### src/rtl/lap_stopwatch_if.sv
// Handshake bundle between the watch FSM / display mux (master) and the
// lap stopwatch (slave). Widths follow the stopwatch parameters.
interface lap_stopwatch_if #(
  parameter int MAX_MIN   = 59,
  parameter int LAP_DEPTH = 8
);
  localparam int MIN_W = $clog2(MAX_MIN + 1);
  localparam int IDX_W = (LAP_DEPTH > 1) ? $clog2(LAP_DEPTH) : 1;
  localparam int CNT_W = $clog2(LAP_DEPTH + 1);

  logic             stopwatch_mode_en;
  logic             sec_tick;
  logic             set;
  logic             lap;
  logic             recall;
  logic [MIN_W-1:0] min_out;
  logic [5:0]       sec_out;
  logic             show_lap;
  logic [IDX_W-1:0] lap_idx;
  logic [CNT_W-1:0] lap_count;
  logic             lap_full;
  logic             running;
  logic             overflow;

  modport master (
    output stopwatch_mode_en, sec_tick, set, lap, recall,
    input  min_out, sec_out, show_lap, lap_idx, lap_count, lap_full,
           running, overflow
  );

  modport slave (
    input  stopwatch_mode_en, sec_tick, set, lap, recall,
    output min_out, sec_out, show_lap, lap_idx, lap_count, lap_full,
           running, overflow
  );
endinterface

### src/rtl/lap_stopwatch.sv
// mm:ss stopwatch with a LAP_DEPTH-entry lap buffer, timed lap freeze on
// capture and lap recall while stopped. All outputs are registered.
module lap_stopwatch #(
  parameter int MAX_MIN    = 59,
  parameter int LAP_DEPTH  = 8,
  parameter int HOLD_TICKS = 2
) (
  input logic            clk,
  input logic            rst,
  lap_stopwatch_if.slave bus
);
  localparam int MIN_W  = $clog2(MAX_MIN + 1);
  localparam int IDX_W  = (LAP_DEPTH > 1) ? $clog2(LAP_DEPTH) : 1;
  localparam int CNT_W  = $clog2(LAP_DEPTH + 1);
  localparam int HOLD_W = $clog2(HOLD_TICKS + 1);

  typedef enum logic [1:0] {IDLE, RUN, STOP} state_t;

  typedef struct packed {
    logic [MIN_W-1:0] min;
    logic [5:0]       sec;
  } mmss_t;

  state_t           state_q, state_d;
  mmss_t            live_q, live_d, live_inc, disp_q, disp_d;
  mmss_t            laps_q [LAP_DEPTH];
  logic [CNT_W-1:0] count_q, count_d, ptr_q, ptr_d;
  logic [HOLD_W-1:0] hold_q, hold_d;
  logic [IDX_W-1:0] idx_q, idx_d;
  logic             show_q, show_d, ovf_q, ovf_d, full_q, run_q;
  logic             wrap, cap_en, do_clear;

  // Live count advanced by one second, with wrap detection at MAX_MIN:59.
  always_comb begin
    live_inc = live_q;
    wrap     = 1'b0;
    if (live_q.sec == 6'd59) begin
      live_inc.sec = '0;
      if (live_q.min == MIN_W'(MAX_MIN)) begin
        live_inc.min = '0;
        wrap         = 1'b1;
      end else begin
        live_inc.min = live_q.min + MIN_W'(1);
      end
    end else begin
      live_inc.sec = live_q.sec + 6'd1;
    end
  end

  // NOTE: every variable gets a default at the top of the block, so no path
  // can leave one unassigned and infer a latch; combinational logic uses '='.
  always_comb begin
    state_d  = state_q;
    live_d   = live_q;
    count_d  = count_q;
    ptr_d    = ptr_q;
    hold_d   = hold_q;
    show_d   = show_q;
    idx_d    = idx_q;
    ovf_d    = ovf_q;
    cap_en   = 1'b0;
    do_clear = 1'b0;

    if (!bus.stopwatch_mode_en) begin
      do_clear = 1'b1;
    end else begin
      case (state_q)
        IDLE: begin
          if (bus.set) begin
            state_d = RUN;
            show_d  = 1'b0;
            ptr_d   = '0;
            hold_d  = '0;
          end
        end
        RUN: begin
          // The tick counts even when set stops the watch this cycle.
          if (bus.sec_tick) begin
            live_d = live_inc;
            if (wrap) ovf_d = 1'b1;
          end
          if (bus.set) begin
            state_d = STOP;
          end else if (bus.lap && !full_q) begin
            cap_en  = 1'b1;
            count_d = count_q + CNT_W'(1);
            show_d  = 1'b1;
            idx_d   = count_q[IDX_W-1:0];
            hold_d  = HOLD_W'(HOLD_TICKS);
          end
          if (!cap_en && show_q && bus.sec_tick) begin
            if (hold_q <= HOLD_W'(1)) begin
              show_d = 1'b0;
              hold_d = '0;
            end else begin
              hold_d = hold_q - HOLD_W'(1);
            end
          end
        end
        STOP: begin
          if (bus.set) begin
            state_d = RUN;
            show_d  = 1'b0;
            ptr_d   = '0;
            hold_d  = '0;
          end else if (bus.lap) begin
            do_clear = 1'b1;
          end else if (bus.recall && count_q != '0) begin
            hold_d = '0;
            // ptr_q == count_q means every entry has been shown: back to live.
            if (ptr_q < count_q) begin
              show_d = 1'b1;
              idx_d  = ptr_q[IDX_W-1:0];
              ptr_d  = ptr_q + CNT_W'(1);
            end else begin
              show_d = 1'b0;
              ptr_d  = '0;
            end
          end
        end
        default: state_d = IDLE;
      endcase
    end

    if (do_clear) begin
      state_d = IDLE;
      live_d  = '0;
      count_d = '0;
      ptr_d   = '0;
      hold_d  = '0;
      show_d  = 1'b0;
      idx_d   = '0;
      ovf_d   = 1'b0;
    end

    // A fresh capture shows the pre-increment count that is being written.
    if (cap_en)      disp_d = live_q;
    else if (show_d) disp_d = laps_q[idx_d];
    else             disp_d = live_d;
  end

  // NOTE: the lap buffer is reset along with the control state so a recall
  // can never expose stale contents; sequential state uses '<=' only.
  always_ff @(posedge clk or posedge rst) begin
    if (rst) begin
      state_q <= IDLE;
      live_q  <= '0;
      disp_q  <= '0;
      count_q <= '0;
      ptr_q   <= '0;
      hold_q  <= '0;
      idx_q   <= '0;
      show_q  <= 1'b0;
      ovf_q   <= 1'b0;
      full_q  <= 1'b0;
      run_q   <= 1'b0;
      for (int i = 0; i < LAP_DEPTH; i++) laps_q[i] <= '0;
    end else begin
      state_q <= state_d;
      live_q  <= live_d;
      disp_q  <= disp_d;
      count_q <= count_d;
      ptr_q   <= ptr_d;
      hold_q  <= hold_d;
      idx_q   <= idx_d;
      show_q  <= show_d;
      ovf_q   <= ovf_d;
      full_q  <= (count_d == CNT_W'(LAP_DEPTH));
      run_q   <= (state_d == RUN);
      if (cap_en) laps_q[count_q[IDX_W-1:0]] <= live_q;
    end
  end

  assign bus.min_out   = disp_q.min;
  assign bus.sec_out   = disp_q.sec;
  assign bus.show_lap  = show_q;
  assign bus.lap_idx   = idx_q;
  assign bus.lap_count = count_q;
  assign bus.lap_full  = full_q;
  assign bus.running   = run_q;
  assign bus.overflow  = ovf_q;
endmodule

### src/flat_wrapper.sv
// flat-port wrapper written by rule: the top's interface ports become plain ports
module lap_stopwatch_flat 
#(
  parameter int MAX_MIN    = 59,
  parameter int LAP_DEPTH  = 8,
  parameter int HOLD_TICKS = 2
)
  (clk, rst, bus_stopwatch_mode_en, bus_sec_tick, bus_set, bus_lap, bus_recall, bus_min_out, bus_sec_out, bus_show_lap, bus_lap_idx, bus_lap_count, bus_lap_full, bus_running, bus_overflow);
  lap_stopwatch_if #(.MAX_MIN(MAX_MIN), .LAP_DEPTH(LAP_DEPTH)) bus_i ();
  input logic clk;
  input logic rst;
  input wire logic [$bits(bus_i.stopwatch_mode_en)-1:0] bus_stopwatch_mode_en;
  input wire logic [$bits(bus_i.sec_tick)-1:0] bus_sec_tick;
  input wire logic [$bits(bus_i.set)-1:0] bus_set;
  input wire logic [$bits(bus_i.lap)-1:0] bus_lap;
  input wire logic [$bits(bus_i.recall)-1:0] bus_recall;
  output wire logic [$bits(bus_i.min_out)-1:0] bus_min_out;
  output wire logic [$bits(bus_i.sec_out)-1:0] bus_sec_out;
  output wire logic [$bits(bus_i.show_lap)-1:0] bus_show_lap;
  output wire logic [$bits(bus_i.lap_idx)-1:0] bus_lap_idx;
  output wire logic [$bits(bus_i.lap_count)-1:0] bus_lap_count;
  output wire logic [$bits(bus_i.lap_full)-1:0] bus_lap_full;
  output wire logic [$bits(bus_i.running)-1:0] bus_running;
  output wire logic [$bits(bus_i.overflow)-1:0] bus_overflow;
  assign bus_i.stopwatch_mode_en = bus_stopwatch_mode_en;
  assign bus_i.sec_tick = bus_sec_tick;
  assign bus_i.set = bus_set;
  assign bus_i.lap = bus_lap;
  assign bus_i.recall = bus_recall;
  assign bus_min_out = bus_i.min_out;
  assign bus_sec_out = bus_i.sec_out;
  assign bus_show_lap = bus_i.show_lap;
  assign bus_lap_idx = bus_i.lap_idx;
  assign bus_lap_count = bus_i.lap_count;
  assign bus_lap_full = bus_i.lap_full;
  assign bus_running = bus_i.running;
  assign bus_overflow = bus_i.overflow;
  lap_stopwatch #(.MAX_MIN(MAX_MIN), .LAP_DEPTH(LAP_DEPTH), .HOLD_TICKS(HOLD_TICKS)) u_core (.clk(clk), .rst(rst), .bus(bus_i));
endmodule
### config.mk
export PLATFORM = asap7
export DESIGN_NAME = lap_stopwatch_flat
export DESIGN_NICKNAME = d
export VERILOG_FILES = /design/src/rtl/lap_stopwatch_if.sv /design/src/rtl/lap_stopwatch.sv /design/src/flat_wrapper.sv
export SDC_FILE = /design/constraint.sdc
export NUM_CORES = 1
export LEC_CHECK = 0
export ABC_AREA = 1
export BUFFER_PORTS_ARGS = -buffer_cell BUFx2_ASAP7_75t_R
export CAP_MARGIN = 15
export CORE_ASPECT_RATIO = 0.75
export CORE_MARGIN = 1.5
export CORE_UTILIZATION = 55
export CORNER = TC
export CTS_BUF_LIST = BUFx8_ASAP7_75t_R BUFx16f_ASAP7_75t_R
export DETAILED_ROUTE_END_ITERATION = 6
export PLACE_DENSITY_LB_ADDON = 0.08
export SYNTH_ARGS = -nofsm -noshare
export SYNTH_HDL_FRONTEND = slang
export SYNTH_SLANG_ARGS = --single-unit
### constraint.sdc
# times in ps, capacitances in fF
create_clock -name clk -period 355 [get_ports clk]
set_input_delay 17.75 -clock clk [delete_from_list [all_inputs] [get_ports clk]]
set_output_delay 17.75 -clock clk [all_outputs]
set_load 1 [all_outputs]
Word level (Yosys, flattened, before mapping)

Index checks and enable logic that the tools add are counted.

Bits in registers: 139
Output and inout port bits: 23
Word-level logic and storage cells: 153

$lt $le $gt $ge: 5
Reductions and logical operators: 19
Eq/ne operators: 11
Add/sub/neg operators: 5
Bitwise gates (word level): 2
Mux-type cells: 82

Operators by type and width:

| operator                                                                | number |
|---|---|
| 12-bit 2-to-1 mux                                                       | 9 |
| 96-bit bitwise mux                                                      | 1 |
| 4-bit 2-to-1 mux                                                        | 12 |
| 12-bit binary-select mux with 3-bit select                              | 1 |
| 12-bit demux with 3-bit select                                          | 1 |
| 1-bit 2-to-1 mux                                                        | 28 |
| 2-bit 2-to-1 mux                                                        | 14 |
| 3-bit 2-to-1 mux                                                        | 8 |
| 6-bit 2-to-1 mux                                                        | 3 |
| 6-bit by 1-bit adder with 6-bit output, second input constant           | 2 |
| 6-bit == test, second input constant                                    | 2 |
| 4-bit by 1-bit adder with 4-bit output, second input constant           | 2 |
| 4-bit greater-or-equal comparator, second input constant                | 2 |
| 4-bit by 2-bit inequality test with 1-bit output, second input constant | 2 |
| 3-bit inverter with 4-bit output                                        | 2 |
| 4-bit case mux with 2 select lines                                      | 1 |
| 2-bit nonzero test                                                      | 4 |
| 4-bit nonzero test                                                      | 2 |
| 7-bit AND reduction                                                     | 1 |
| 2-bit case mux with 3 select lines                                      | 1 |
| 3-bit case mux with 2 select lines                                      | 1 |
| 1-bit logical AND                                                       | 5 |
| 5-bit AND reduction                                                     | 1 |
| 2-bit by 1-bit == test with 1-bit output, second input constant         | 2 |
| 16 further kinds                                                        | 17 |

Logic depth before layout (Yosys ltp)

Gate-level depths: netlist of run 1.

Word-level depth: 15
Depth in mapped cells: 16
Gate-level depth less buffers: 14

Least setup slack after synthesis of run 1

OpenSTA, ideal clock, no wires.

Kind: register to register
Start: reg u_core.state_q[0]
End: reg u_core.disp_q, in the netlist u_core.bus.sec_out[2]
Library setup time: 22.1 ps
Arrival: 359.5 ps
Path buffers: 2
Path slack: -26.6 ps
Cell stages (with the launch flop): 16
Data required time: 332.9 ps
Clock period less this slack: 381.6 ps
Path through: DFFASRHQNx1 > INVx2 > NOR2x1 > INVx2 > AOI21x1 > OAI21x1 > INVx2 > OAI21x1 > BUFx6f > NAND2x2 > BUFx6f > NAND2x1 > AOI21x1 > NAND2x1 > NAND2x1 > AOI21x1

RTL lines:

| what                   | RTL line             | text |
|---|---|---|
| from (decl)            | lap_stopwatch.sv:24  | `state_t state_q, state_d;` |
| from (signal assigned) | lap_stopwatch.sv:159 | `state_q <= state_d;` |
| to (signal assigned)   | lap_stopwatch.sv:161 | `disp_q <= disp_d;` |
| to (decl)              | lap_stopwatch.sv:25  | `mmss_t live_q, live_d, live_inc, disp_q, disp_d;` |

==> metrics.md, run 1 <==
| Metric | Value |
|---|---|
| Status | finished with violations |
| Failing checks | setup timing |
| Fraction of registers with async set/reset | 1.00 |
| Antenna viol nets, final | 0 |
| Maximum root-to-sink buffer count | 2 |
| Vias in the first global route | 7,577 |
| Clk pwr share | 0.496 |
| Leakage Power | 129 nW |
| Adder-Cell Fraction of Synth Area | 0 |
| Clock skew | 6.47 ps |
| Slew headroom | 0.478 |
| Register bit count reported by yosys | 138 |
| Seq pwr share | 0.373 |
| CTS Sinks | 138 |
| Fin crit share | 1.07 |
| Clock Pin Slew Worst Setup and Hold Paths | 13 ps |
| Vias per cell | 7.11 |
| I/O pin count | 30 |
| DIE AREA | 318 µm² |
| Fraction of layout cells with a size suffix above 1 | 0.202 |
| WL final | 2570 µm |
| Compound-Gate Fraction of Synth Area | 0.255 |
| Data required time of the worst path | 411 ps |
| Switch share | 0.280 |
| Startpoint types | register |
| Critical Path AT | 435 ps |
| Pre-Repair DR Iteration Count | 3 |
| Port bufs | 29 |
| Pwr Total | 1.11 mW |
| Final count of pins violating max slew | 0 |
| Fin Hold WS | 8.37 ps |
| Detailed-route via count | 8,512 |
| Max H-tree Level | 4 |
| RSZ-0062 raised after global routing | yes |
| Psw | 0.310 mW |
| Worst-margin pin slew | 167 ps |
| GP Congestion | 0.572 |
| Final setup viols | 12 |
| ANT cells | 0 |
| Die X | 20.1 µm |
| Worst-path maximum fanout | 15 |
| Total GRT Usage | 0.102 |
| Avg WL per Cell | 2.15 µm |
| Max-cap violations | 0 |
| Maximum vdd ir drop | 4.48 mV |
| XOR/XNOR share of the synthesized area | 0.00811 |
| Cell count after synthesis | 870 |
| Fill cells | 1,188 |
| Initial Util | 0.556 |
| Internal power | 0.800 mW |
| Hold Path Class | in -> async |
| Final core utilization | 0.664 |
| CTS tree | done |
| Mapped Area | 120 µm² |
| Tmin final | 379 ps |
| Nets | 1,098 |
| Setup crit end kind | register |
| Critical path class | reg -> reg |
| Detailed Place HPWL | 1830 µm |
| TritonCTS Buffers | 17 |
| Site Rows | 47 |
| Syn Area/Cell | 0.138 µm² |
| Setup ws final | -24.2 ps |
| Simple-Gate Fraction of Synth Area | 0.230 |
| F_max | 2640 MHz |
| Area growth from synthesis to layout | 19.5% |
| Global-route wire length before repair | 4080 µm |
| Final hold vios | 0 |
| Pin count of the biggest net entering global routing | 59 |
| Register area share after synthesis | 0.435 |
| Grt ovf | 0 |
| Placeable Area | 217 µm² |
| Post-synth cell types | 34 |
| Main synth FF type | DFFASRHQNx1 |
| Synth Warn # | 1 |
| PwrDens | 7720 nW/µm² |
| Clock Root Buffer | BUFx8 |
| Die height | 15.8 µm |
| Sum of negative setup slack | -243 ps |
| Worst-Skew Late Latency | 78 ps |
| Initial DRC count | 192 |
| Drt drc | 0 |
| Largest family of logic cells by synthesized area | compound AO/OA/AOI/OAI gates |
| Gate power share | 0.131 |
## layout by cell type (no fill, tap or decap), types with 5 or more instances in the layout
cell / Yosys / layout
INVx1: 74 / 76
NAND2x2: 6 / 8
NOR2x2: 8 / 12
BUFx6f: 3 / 25
AND3x1: 24 / 24
NAND2x1: 64 / 62
TIEHIx1: 1 / 138
AO21x1: 113 / 113
NOR2x1: 139 / 135
OAI21x1: 48 / 48
AND2x2: 26 / 26
OA21x2: 8 / 8
BUFx12f: 1 / 5
BUFx2: 46 / 37
AOI21x1: 117 / 117
INVx2: 7 / 12
DFFASRHQNx1: 138 / 138
BUFx16f: 0 / 16
BUFx3: 7 / 55
NOR3x1: 13 / 13
## cell type report
cell class                 instances  area, µm²  area share
tap                               94       2.74      0.0191
inverter                          81       3.72      0.0258
timing repair buffer             125       12.9      0.0897
clock buffer                      19       5.66      0.0393
clock inverter                    12      0.744     0.00517
tie                              138       6.04      0.0420
sequential                       138       52.3       0.364
multi-input combinational        590       59.7       0.415
## power by group through the flow
stage	registers, mW	clock network, mW	logic (mW)
after detailed placement	0.421	0	0.142
after floorplan	0.419	0	0.115
after global routing	0.415	0.572	0.154
after CTS	0.414	0.555	0.145
after global placement	0.422	0	0.141
final	0.414	0.550	0.145
## cell usage after synthesis (8+ instances only)
cell type	number	area, µm²
OAI21x1	48	5.60
AO21x1	113	9.89
NAND2x1	64	5.60
AOI21x1	117	13.6
AND3x1	24	2.10
NOR2x2	8	1.17
OA21x2	8	0.816
DFFASRHQNx1	138	52.3
NOR3x1	13	2.08
INVx1	74	3.24
BUFx2	46	3.35
NOR2x1	139	12.2
AND2x2	26	2.27
## what timing repair did
item,4_1_cts,5_1_grt
endpoints found under the setup margin,23,55
pin swaps,6,1
resized for setup,12,6
endpoints found under the hold margin,61,0
setup buffers,5,3
hold buffers,8,0
## worst paths after layout
kind / start / endpoint / slack (ps) / depth (start not counted)
max: u_core.bus.lap_count[2]$_DFF_PP0_ / u_core.bus.sec_out[4]$_DFF_PP0_ / -24 / 14
min: rst / u_core.laps_q[31]$_DFFE_PP0P_ / 8 / 5
max reg2reg: u_core.bus.lap_count[2]$_DFF_PP0_ / u_core.bus.sec_out[4]$_DFF_PP0_ / -24 / 14
min reg2reg: u_core.live_q[5]$_DFF_PP0_ / u_core.bus.sec_out[5]$_DFF_PP0_ / 65 / 2
max in group asynchronous: rst / u_core.laps_q[58]$_DFFE_PP0P_ / 217 / 6
min in group clk: bus_stopwatch_mode_en / u_core.state_q[0]$_DFF_PP0_ / 12 / 4
## layer usage
metal	global-route usage	wire length, µm	vias to the layer above
M2	0.260	1050	4825
M3	0.193	1210	523
M4	0.0284	278	30
M6	0	0	0
M1	-	-	3134
M5	0.0181	29	0
M7	0	0	-
## registers in the layout, summed over array words and instances, names as in the netlist, 2 cells and up
| signal | flops |
|---|---|
| u_core.bus.lap_count | 4 |
| u_core.bus.lap_idx | 3 |
| u_core.bus.min_out | 6 |
| u_core.bus.sec_out | 6 |
| u_core.hold_q | 2 |
| u_core.laps_q | 96 |
| u_core.live_q | 12 |
| u_core.ptr_q | 4 |
| u_core.state_q | 2 |
## metrics by stage
| stage | area, µm² | std cells | setup WS, ps |
|---|---|---|---|
| global route | 144 | 1197 | -34.2 |
| CTS | 143 | 1194 | -18.8 |
| detailed placement | 135 | 1150 | -32.8 |
| floorplan | 126 | 1007 | -26.6 |
| finish | 144 | 1197 | -24.2 |
| global placement | 135 | 1150 | -32.2 |
## worst max-delay path: stages (launching register included)
cell         delay (ps)
DFFASRHQNx1          71
BUFx3                29
NAND2x1              14
OAI21x1              17
NOR3x1               28
NAND2x2              19
AND2x2               24
OAI21x1              22
NAND2x2              19
BUFx12f              27
NAND2x1              21
AOI21x1              14
NAND2x1              14
NAND2x1              12
AOI21x1              12
## kinds of logic after synthesis
family                    Yosys count
AOI/OAI and AO/OA                 291
other                               1
xor gates and xnor gates            6
and+or+nand+nor                   293
DFF                               138
buffers and inverters             141
No activity file was read; power rests on OpenSTA's default activity.
==> run 2, diff against run 1 <==
--- a/config.mk
+++ b/config.mk
@@ -15,6 +15,7 @@
 export CTS_BUF_LIST = BUFx8_ASAP7_75t_R BUFx16f_ASAP7_75t_R
 export DETAILED_ROUTE_END_ITERATION = 6
 export PLACE_DENSITY_LB_ADDON = 0.08
+export SETUP_SLACK_MARGIN = 40.0
 export SYNTH_ARGS = -nofsm -noshare
 export SYNTH_HDL_FRONTEND = slang
 export SYNTH_SLANG_ARGS = --single-unit
==> run 2 against run 1 <==
The run still ends with setup timing unresolved. Sequential share of layout area shrank 3.5 points. Largest cell class unchanged. Clock skew shrank 0.37 ps. Sequential power is essentially flat. Flip-flop and latch count stayed put. Maximum frequency is essentially flat. Global-route usage grew 0.64 points.
==> metrics.md, run 2 (synthesized netlist as in run 1, its figures left out) <==
| Metric | Value |
|---|---|
| Reg2Reg Launch Point | u_core.bus.lap_count[3]$_DFF_PP0_ (was u_core.bus.lap_count[2]$_DFF_PP0_) |
| Fin crit share | 1.07 (about the same) |
| M4 routed WL | 462 µm (was 278 µm) |
| Final hold vios | 0 (unchanged) |
| Antenna viol nets, final | 0 (unchanged) |
| Crit path to | u_core.bus.min_out[4]$_DFF_PP0_ (was u_core.bus.sec_out[4]$_DFF_PP0_) |
| RSZ-0062 raised after global routing | yes (unchanged) |
| Pre-Repair DR Iteration Count | 4 (was 3) |
| Detailed-route via count | 9,109 (was 8,512) |
| Register-to-Register Path Depth | 13 (was 14) |
| Die height | 15.8 µm (unchanged) |
| Total GRT Usage | 0.108 (was 0.102) |
| ANT cells | 0 (unchanged) |
| Maximum root-to-sink buffer count | 2 (unchanged) |
| Setup ws final | -24.0 ps (was -24.2 ps) |
| Nets | 1,155 (was 1,098) |
| CTS Sinks | 138 (unchanged) |
| Area of the multi-input gates | 66.2 µm² (was 59.7 µm²) |
| Hold Path Origin | bus_set |
| Worst path cell trace | NAND2x1 -> OAI21x1 -> AOI21x1 -> NAND2x2 -> AND2x2 -> OAI21x1 -> NAND2x2 -> BUFx12f -> NAND2x1 -> AOI21x1 -> NAND2x1 -> NAND2x1 -> AOI21x1 (was BUFx3 -> NAND2x1 -> OAI21x1 -> NOR3x1 -> NAND2x2 -> AND2x2 -> OAI21x1 -> NAND2x2 -> BUFx12f -> NAND2x1 -> AOI21x1 -> NAND2x1 -> NAND2x1 -> AOI21x1) |
| WL final | 3020 µm (was 2570 µm) |
| Leakage Power | 162 nW (was 129 nW) |
| Biggest register | u_core.laps_q (unchanged) |
| Tmin final | 379 ps (about the same) |
| Hold Path Class | in -> reg (was in -> async) |
| Finished Layout Cells | 1,255 (was 1,197) |
| Site Rows | 47 (unchanged) |
| Failing checks | setup timing (unchanged) |
| Critical path's top delay family | simple AND/OR/NAND/NOR gates (unchanged) |
| Max-cap violations | 0 (unchanged) |
| Regs by FF count | u_core.laps_q: 96 flops, u_core.live_q: 12 flops (unchanged) |
| Max reg flops | 96 (unchanged) |
| Worst-path maximum fanout | 12 (was 15) |
| Vias in the first global route | 7,707 (was 7,577) |
| Top Metal Used | M6 (was M5) |
| WL M3 | 1380 µm (was 1210 µm) |
| Critical path class | reg -> reg (unchanged) |
| DIE AREA | 318 µm² (unchanged) |
| PwrDens | 7140 nW/µm² (was 7720 nW/µm²) |
| Status | finished with violations (unchanged) |
| Initial Util | 0.556 (unchanged) |
| Critical Path AT | 435 ps (about the same) |
| Setup crit end kind | register (unchanged) |
| Clock Pin Slew Worst Setup and Hold Paths | 12 ps (was 13 ps) |
| Dpl ws | -18.2 ps (was -32.8 ps) |
| Register Area | 52.3 µm² (unchanged) |
| Startpoint types | register (unchanged) |
| Most frequent cells in the layout | DFFASRHQNx1, TIEHIx1, AOI21x1 (was DFFASRHQNx1, TIEHIx1, NOR2x1) |
| Die X | 20.1 µm (unchanged) |
| Dpl cells | 1,167 (was 1,150) |
| I/O pin count | 30 (unchanged) |
| Fill cells | 1,069 (was 1,188) |
| Detailed Place HPWL | 1850 µm (was 1830 µm) |
| Maximum vdd ir drop | 4.21 mV (was 4.48 mV) |
| Port bufs | 29 (unchanged) |
| Crit path launch | u_core.bus.lap_count[3]$_DFF_PP0_ (was u_core.bus.lap_count[2]$_DFF_PP0_) |
| Worst-Skew Late Latency | 79 ps (was 78 ps) |
| R2R Path End | u_core.bus.min_out[4]$_DFF_PP0_ (was u_core.bus.sec_out[4]$_DFF_PP0_) |
| Slowest stage delay, CP | 81 ps (was 71 ps) |
| Data required time of the worst path | 411 ps (about the same) |
| CTS tree | done (unchanged) |
| Final setup viols | 12 (unchanged) |
| GP Congestion | 0.587 (was 0.572) |
| TritonCTS Buffers | 17 (unchanged) |
| Worst path most repeated cell | NAND2x1 (unchanged) |
| Clock Root Buffer | BUFx8 (unchanged) |
| Worst-margin pin slew | 121 ps (was 167 ps) |
| Max H-tree Level | 4 (unchanged) |
| Final count of pins violating max slew | 0 (unchanged) |
| Slew headroom | 0.622 (was 0.478) |
| Drt drc | 0 (unchanged) |
| Pin count of the biggest net entering global routing | 45 (was 59) |
| F_max | 2640 MHz (about the same) |
| Avg WL per Cell | 2.40 µm (was 2.15 µm) |
| Grt ovf | 0 (unchanged) |
| M2 Wirelength | 1130 µm (was 1050 µm) |
| Buffers and inverters on the worst path | 1 (was 2) |
| Fraction of layout cells with a size suffix above 1 | 0.333 (was 0.202) |
| Instance count on the critical path | 13 (was 14) |
| Placeable Area | 217 µm² (unchanged) |
| Flop2flop setup slack | -24 ps (about the same) |
| Clock skew | 6.10 ps (was 6.47 ps) |
| Master of the slowest instance on the critical path | DFFASRHQNx1 (unchanged) |
| Global-route wire length before repair | 4270 µm (was 4080 µm) |
| Initial DRC count | 274 (was 192) |
| Area growth from synthesis to layout | 32.4% (was 19.5%) |
| Vias per cell | 7.26 (was 7.11) |
[run 2: cell count changes in the layout (fill, tap and decap cells not counted), sizes merged]
| cell | change |
|---|---|
| BUF | +55 |
| INV | +3 |
[run 2: timing repair]
| action | 4_1_cts | 5_1_grt |
|---|---|---|
| gates cloned | 9 | 10 |
| hold endpoints to repair | 55 | 0 |
| setup buffers | 23 | 6 |
| endpoints found under the setup margin | 124 | 123 |
| resized for setup | 86 | 125 |
| pin swaps | 19 | 14 |
| hold buffers | 8 | 0 |
[run 2: metal layers]
layer,vias up,global-route usage
M7,-,0
M6,0,0
M5,2,0.0208
M4,48,0.0253
M3,672,0.195
M2,5139,0.291
M1,3248,-
[run 2: layout make-up]
| cell class | instances | share of cell area |
|---|---|---|
| Multi-Input combinational cell | 590 | 0.415 |
| Sequential cell | 138 | 0.328 |
| Timing Repair Buffer | 181 | 0.137 |
| Tie cell | 138 | 0.0379 |
| Clock buffer | 18 | 0.0344 |
| Inverter | 81 | 0.0236 |
| Tap cell | 94 | 0.0172 |
| Clock inverter | 14 | 0.00622 |
| Timing Repair inverter | 1 | 0.000457 |
[run 2: how the worst min path moves through the flow]
stage / to / slack (ps) / depth (start not counted)
2_1_floorplan: u_core.state_q[0]$_DFF_PP0_ / 25 / 1
3_3_place_gp: u_core.laps_q[36]$_DFFE_PP0P_ / 49 / 2
3_5_place_dp: u_core.laps_q[85]$_DFFE_PP0P_ / 49 / 2
4_1_cts: u_core.state_q[1]$_DFF_PP0_ / 1 / 4
5_1_grt: u_core.state_q[1]$_DFF_PP0_ / 3 / 4
6_report: u_core.state_q[1]$_DFF_PP0_ / 4 / 4
[run 2: tightest hold or removal path, stage by stage]
cell and delay, ps:
BUFx2 15, BUFx2 23, AND3x1 20, AO21x1 19
[run 2: where the power goes]
part	total, mW	switching [mW]	internal (mW)
Clock	0.557	0.217	0.340
Sequential	0.417	0.0242	0.393
Combinational	0.163	0.0890	0.0742
Total	1.14	0.330	0.807
[run 2: through the flow]
step | instance area, µm² | total power [mW] | setup TNS [ps] | util | hold slack [ps]
after CTS | 151 | 1.13 | -171 | 0.696 | 1.28
after detailed placement | 137 | 0.566 | -204 | 0.632 | 48.8
after floorplan | 127 | 0.535 | -318 | - | 24.5
after global routing | 159 | 1.17 | -388 | 0.736 | 2.71
after global placement | 137 | 0.565 | -180 | 0.632 | 48.8
final | 159 | 1.14 | -232 | 0.736 | 4.23
==> run 3, diff against run 2 <==
--- a/config.mk
+++ b/config.mk
@@ -8,7 +8,6 @@
 export ABC_AREA = 1
 export BUFFER_PORTS_ARGS = -buffer_cell BUFx2_ASAP7_75t_R
 export CAP_MARGIN = 15
-export CORE_ASPECT_RATIO = 0.75
 export CORE_MARGIN = 1.5
 export CORE_UTILIZATION = 55
 export CORNER = TC
==> run 3 against run 2 <==
Sequential power about the same. The run still ends with setup timing unresolved. Utilization up 1.0 points. Largest cell class unchanged. Via count grew 0.72%. Combinational power about the same.
==> metrics.md, run 3 (synthesized netlist as in run 1, its figures left out) <==
| Metric | Value |
|---|---|
| Avg WL per Cell | 2.39 µm (was 2.40 µm) |
| M2 Wirelength | 1090 µm (was 1130 µm) |
| Most frequent cells in the layout | DFFASRHQNx1, TIEHIx1, AOI21x1 (unchanged) |
| TritonCTS Buffers | 17 (unchanged) |
| Worst-Skew Late Latency | 80 ps (was 79 ps) |
| Fin Hold WS | 4.22 ps (was 4.23 ps) |
| Worst Hold Endpoint | u_core.state_q[1]$_DFF_PP0_ (unchanged) |
| Antenna viol nets, final | 0 (unchanged) |
| Slew headroom | 0.230 (was 0.622) |
| Biggest register | u_core.laps_q (unchanged) |
| Slowest stage delay, CP | 61 ps (was 81 ps) |
| Pre-Repair DR Iteration Count | 6 (was 4) |
| Final hold vios | 0 (unchanged) |
| Dpl cells | 1,179 (was 1,167) |
| R2R Path End | u_core.bus.min_out[2]$_DFF_PP0_ (was u_core.bus.min_out[4]$_DFF_PP0_) |
| Clock skew | 8.58 ps (was 6.10 ps) |
| Critical Path AT | 450 ps (was 435 ps) |
| Worst-margin pin slew | 246 ps (was 121 ps) |
| Final Cell Area | 160 µm² (was 159 µm²) |
| CTS tree | done (unchanged) |
| Die X | 17.8 µm (was 20.1 µm) |
| Detailed Place HPWL | 1840 µm (was 1850 µm) |
| M4 routed WL | 328 µm (was 462 µm) |
| WL M3 | 1570 µm (was 1380 µm) |
| Detailed-route via count | 9,175 (was 9,109) |
| Final setup viols | 12 (unchanged) |
| Initial DRC count | 190 (was 274) |
| ANT cells | 0 (unchanged) |
| Maximum root-to-sink buffer count | 2 (unchanged) |
| Maximum vdd ir drop | 5.08 mV (was 4.21 mV) |
| Register-to-Register Path Depth | 15 (was 13) |
| PwrDens | 7280 nW/µm² (was 7140 nW/µm²) |
| Global-route wire length before repair | 4190 µm (was 4270 µm) |
| Area of the multi-input gates | 65.7 µm² (was 66.2 µm²) |
| Flop2flop setup slack | -26 ps (was -24 ps) |
| CTS Sinks | 138 (unchanged) |
| Initial Util | 0.560 (was 0.556) |
| Sum of negative setup slack | -269 ps (was -232 ps) |
| Port bufs | 29 (unchanged) |
| Hold Path Origin | bus_set (unchanged) |
| Fraction of layout cells with a size suffix above 1 | 0.333 (unchanged) |
| Max H-tree Level | 4 (unchanged) |
| Worst Hold Depth | 4 (unchanged) |
| Drt drc | 0 (unchanged) |
| Clock Root Buffer | BUFx8 (unchanged) |
| Fin crit share | 1.07 (about the same) |
| Fill cells | 1,068 (was 1,069) |
| Failing checks | setup timing (unchanged) |
| Area growth from synthesis to layout | 33.2% (was 32.4%) |
| Max reg flops | 96 (unchanged) |
| Startpoint types | register (unchanged) |
| Register Area | 52.3 µm² (unchanged) |
| DIE AREA | 317 µm² (was 318 µm²) |
| Setup crit end kind | register (unchanged) |
| Grt ovf | 0 (unchanged) |
| Clock Pin Slew Worst Setup and Hold Paths | 13 ps (was 12 ps) |
| Die height | 17.8 µm (was 15.8 µm) |
| Worst path cell trace | BUFx3 -> XOR2x2 -> NOR2x1 -> AOI21x1 -> BUFx6f -> NAND2x2 -> AND2x2 -> OAI21x1 -> BUFx3 -> BUFx6f -> AOI21x1 -> OAI21x1 -> AOI21x1 -> NAND2x1 -> AOI21x1 (was NAND2x1 -> OAI21x1 -> AOI21x1 -> NAND2x2 -> AND2x2 -> OAI21x1 -> NAND2x2 -> BUFx12f -> NAND2x1 -> AOI21x1 -> NAND2x1 -> NAND2x1 -> AOI21x1) |
| Tmin final | 381 ps (was 379 ps) |
| Worst-path maximum fanout | 8 (was 12) |
| Reg2Reg Launch Point | u_core.bus.lap_count[2]$_DFF_PP0_ (was u_core.bus.lap_count[3]$_DFF_PP0_) |
| Vias per cell | 7.23 (was 7.26) |
| Status | finished with violations (unchanged) |
| Site Rows | 54 (was 47) |
| WL final | 3040 µm (was 3020 µm) |
| Hold Path Class | in -> reg (unchanged) |
| Data required time of the worst path | 424 ps (was 411 ps) |
| I/O pin count | 30 (unchanged) |
| Critical path class | reg -> reg (unchanged) |
| Total GRT Usage | 0.102 (was 0.108) |
| Master of the slowest instance on the critical path | DFFASRHQNx1 (unchanged) |
| Placed cell areas | 137 µm² (about the same) |
| GP Congestion | 0.575 (was 0.587) |
| Placeable Area | 215 µm² (was 217 µm²) |
| RSZ-0062 raised after global routing | yes (unchanged) |
| Worst path most repeated cell | AOI21x1 (was NAND2x1) |
| Dpl ws | -31.0 ps (was -18.2 ps) |
| Finished Layout Cells | 1,269 (was 1,255) |
| F_max | 2630 MHz (was 2640 MHz) |
| Max-cap violations | 0 (unchanged) |
| Final count of pins violating max slew | 0 (unchanged) |
| Leakage Power | 164 nW (was 162 nW) |
| Nets | 1,156 (was 1,155) |
| Pin count of the biggest net entering global routing | 73 (was 45) |
| Setup ws final | -25.9 ps (was -24.0 ps) |
| Vias in the first global route | 7,719 (was 7,707) |
| Regs by FF count | u_core.laps_q: 96 flops, u_core.live_q: 12 flops (unchanged) |
[run 3: power breakdown]
group | total (mW) | internal (mW) | switching, mW
combinational | 0.164 | 0.0725 | 0.0909
sequential | 0.418 | 0.393 | 0.0254
clock | 0.585 | 0.353 | 0.231
[run 3: final cells by class]
cell class / instances / area share
inverter: 81 / 0.0237
sequential: 138 / 0.326
tap: 108 / 0.0196
multi-input combinational: 590 / 0.410
timing repair buffer: 183 / 0.138
clock inverter: 12 / 0.00946
clock buffer: 19 / 0.0353
tie: 138 / 0.0376
[run 3: how the worst max path moves through the flow]
stage                                           start                         endpoint  slack [ps]
global placement    u_core.bus.lap_count[3]$_DFF_PP0_  u_core.bus.sec_out[4]$_DFF_PP0_         -30
finish              u_core.bus.lap_count[2]$_DFF_PP0_  u_core.bus.min_out[2]$_DFF_PP0_         -26
global route        u_core.bus.lap_count[2]$_DFF_PP0_  u_core.bus.sec_out[2]$_DFF_PP0_         -33
detailed placement  u_core.bus.lap_count[3]$_DFF_PP0_  u_core.bus.min_out[0]$_DFF_PP0_         -31
CTS                 u_core.bus.lap_count[2]$_DFF_PP0_  u_core.bus.sec_out[5]$_DFF_PP0_         -19
floorplan                 u_core.state_q[0]$_DFF_PP0_  u_core.bus.min_out[0]$_DFF_PP0_         -26
[run 3: stage by stage]
stage | utilization | total power, mW
global route | 0.746 | 1.19
detailed placement | 0.637 | 0.567
global placement | 0.637 | 0.567
CTS | 0.689 | 1.15
floorplan | - | 0.535
finish | 0.746 | 1.17
[run 3: timing repair]
| action | 4_1_cts | 5_1_grt |
|---|---|---|
| hold buffers | 6 | 1 |
| hold endpoints to repair | 74 | 1 |
| setup buffers | 15 | 14 |
| pin swaps | 20 | 36 |
| gates resized for setup | 30 | 173 |
| setup endpoints to repair | 113 | 129 |
| gates cloned | 4 | 19 |
[run 3: critical path, delay by kind of cell (launching register included)]
| family | cells | cell delay (ps) |
|---|---|---|
| flip-flops | 1 | 61 |
| buffers and inverters | 4 | 104 |
| AND/OR/NAND/NOR | 4 | 70 |
| XOR/XNOR | 1 | 32 |
| AO/OA/AOI/OAI | 6 | 98 |
[run 3: per-layer routing]
layer	track usage	vias up	share of wire
M7	0	-	0
M6	0	0	0
M5	0.0181	0	0.015
M4	0.0167	50	0.11
M3	0.200	676	0.52
M2	0.263	5200	0.36
M1	-	3249	-
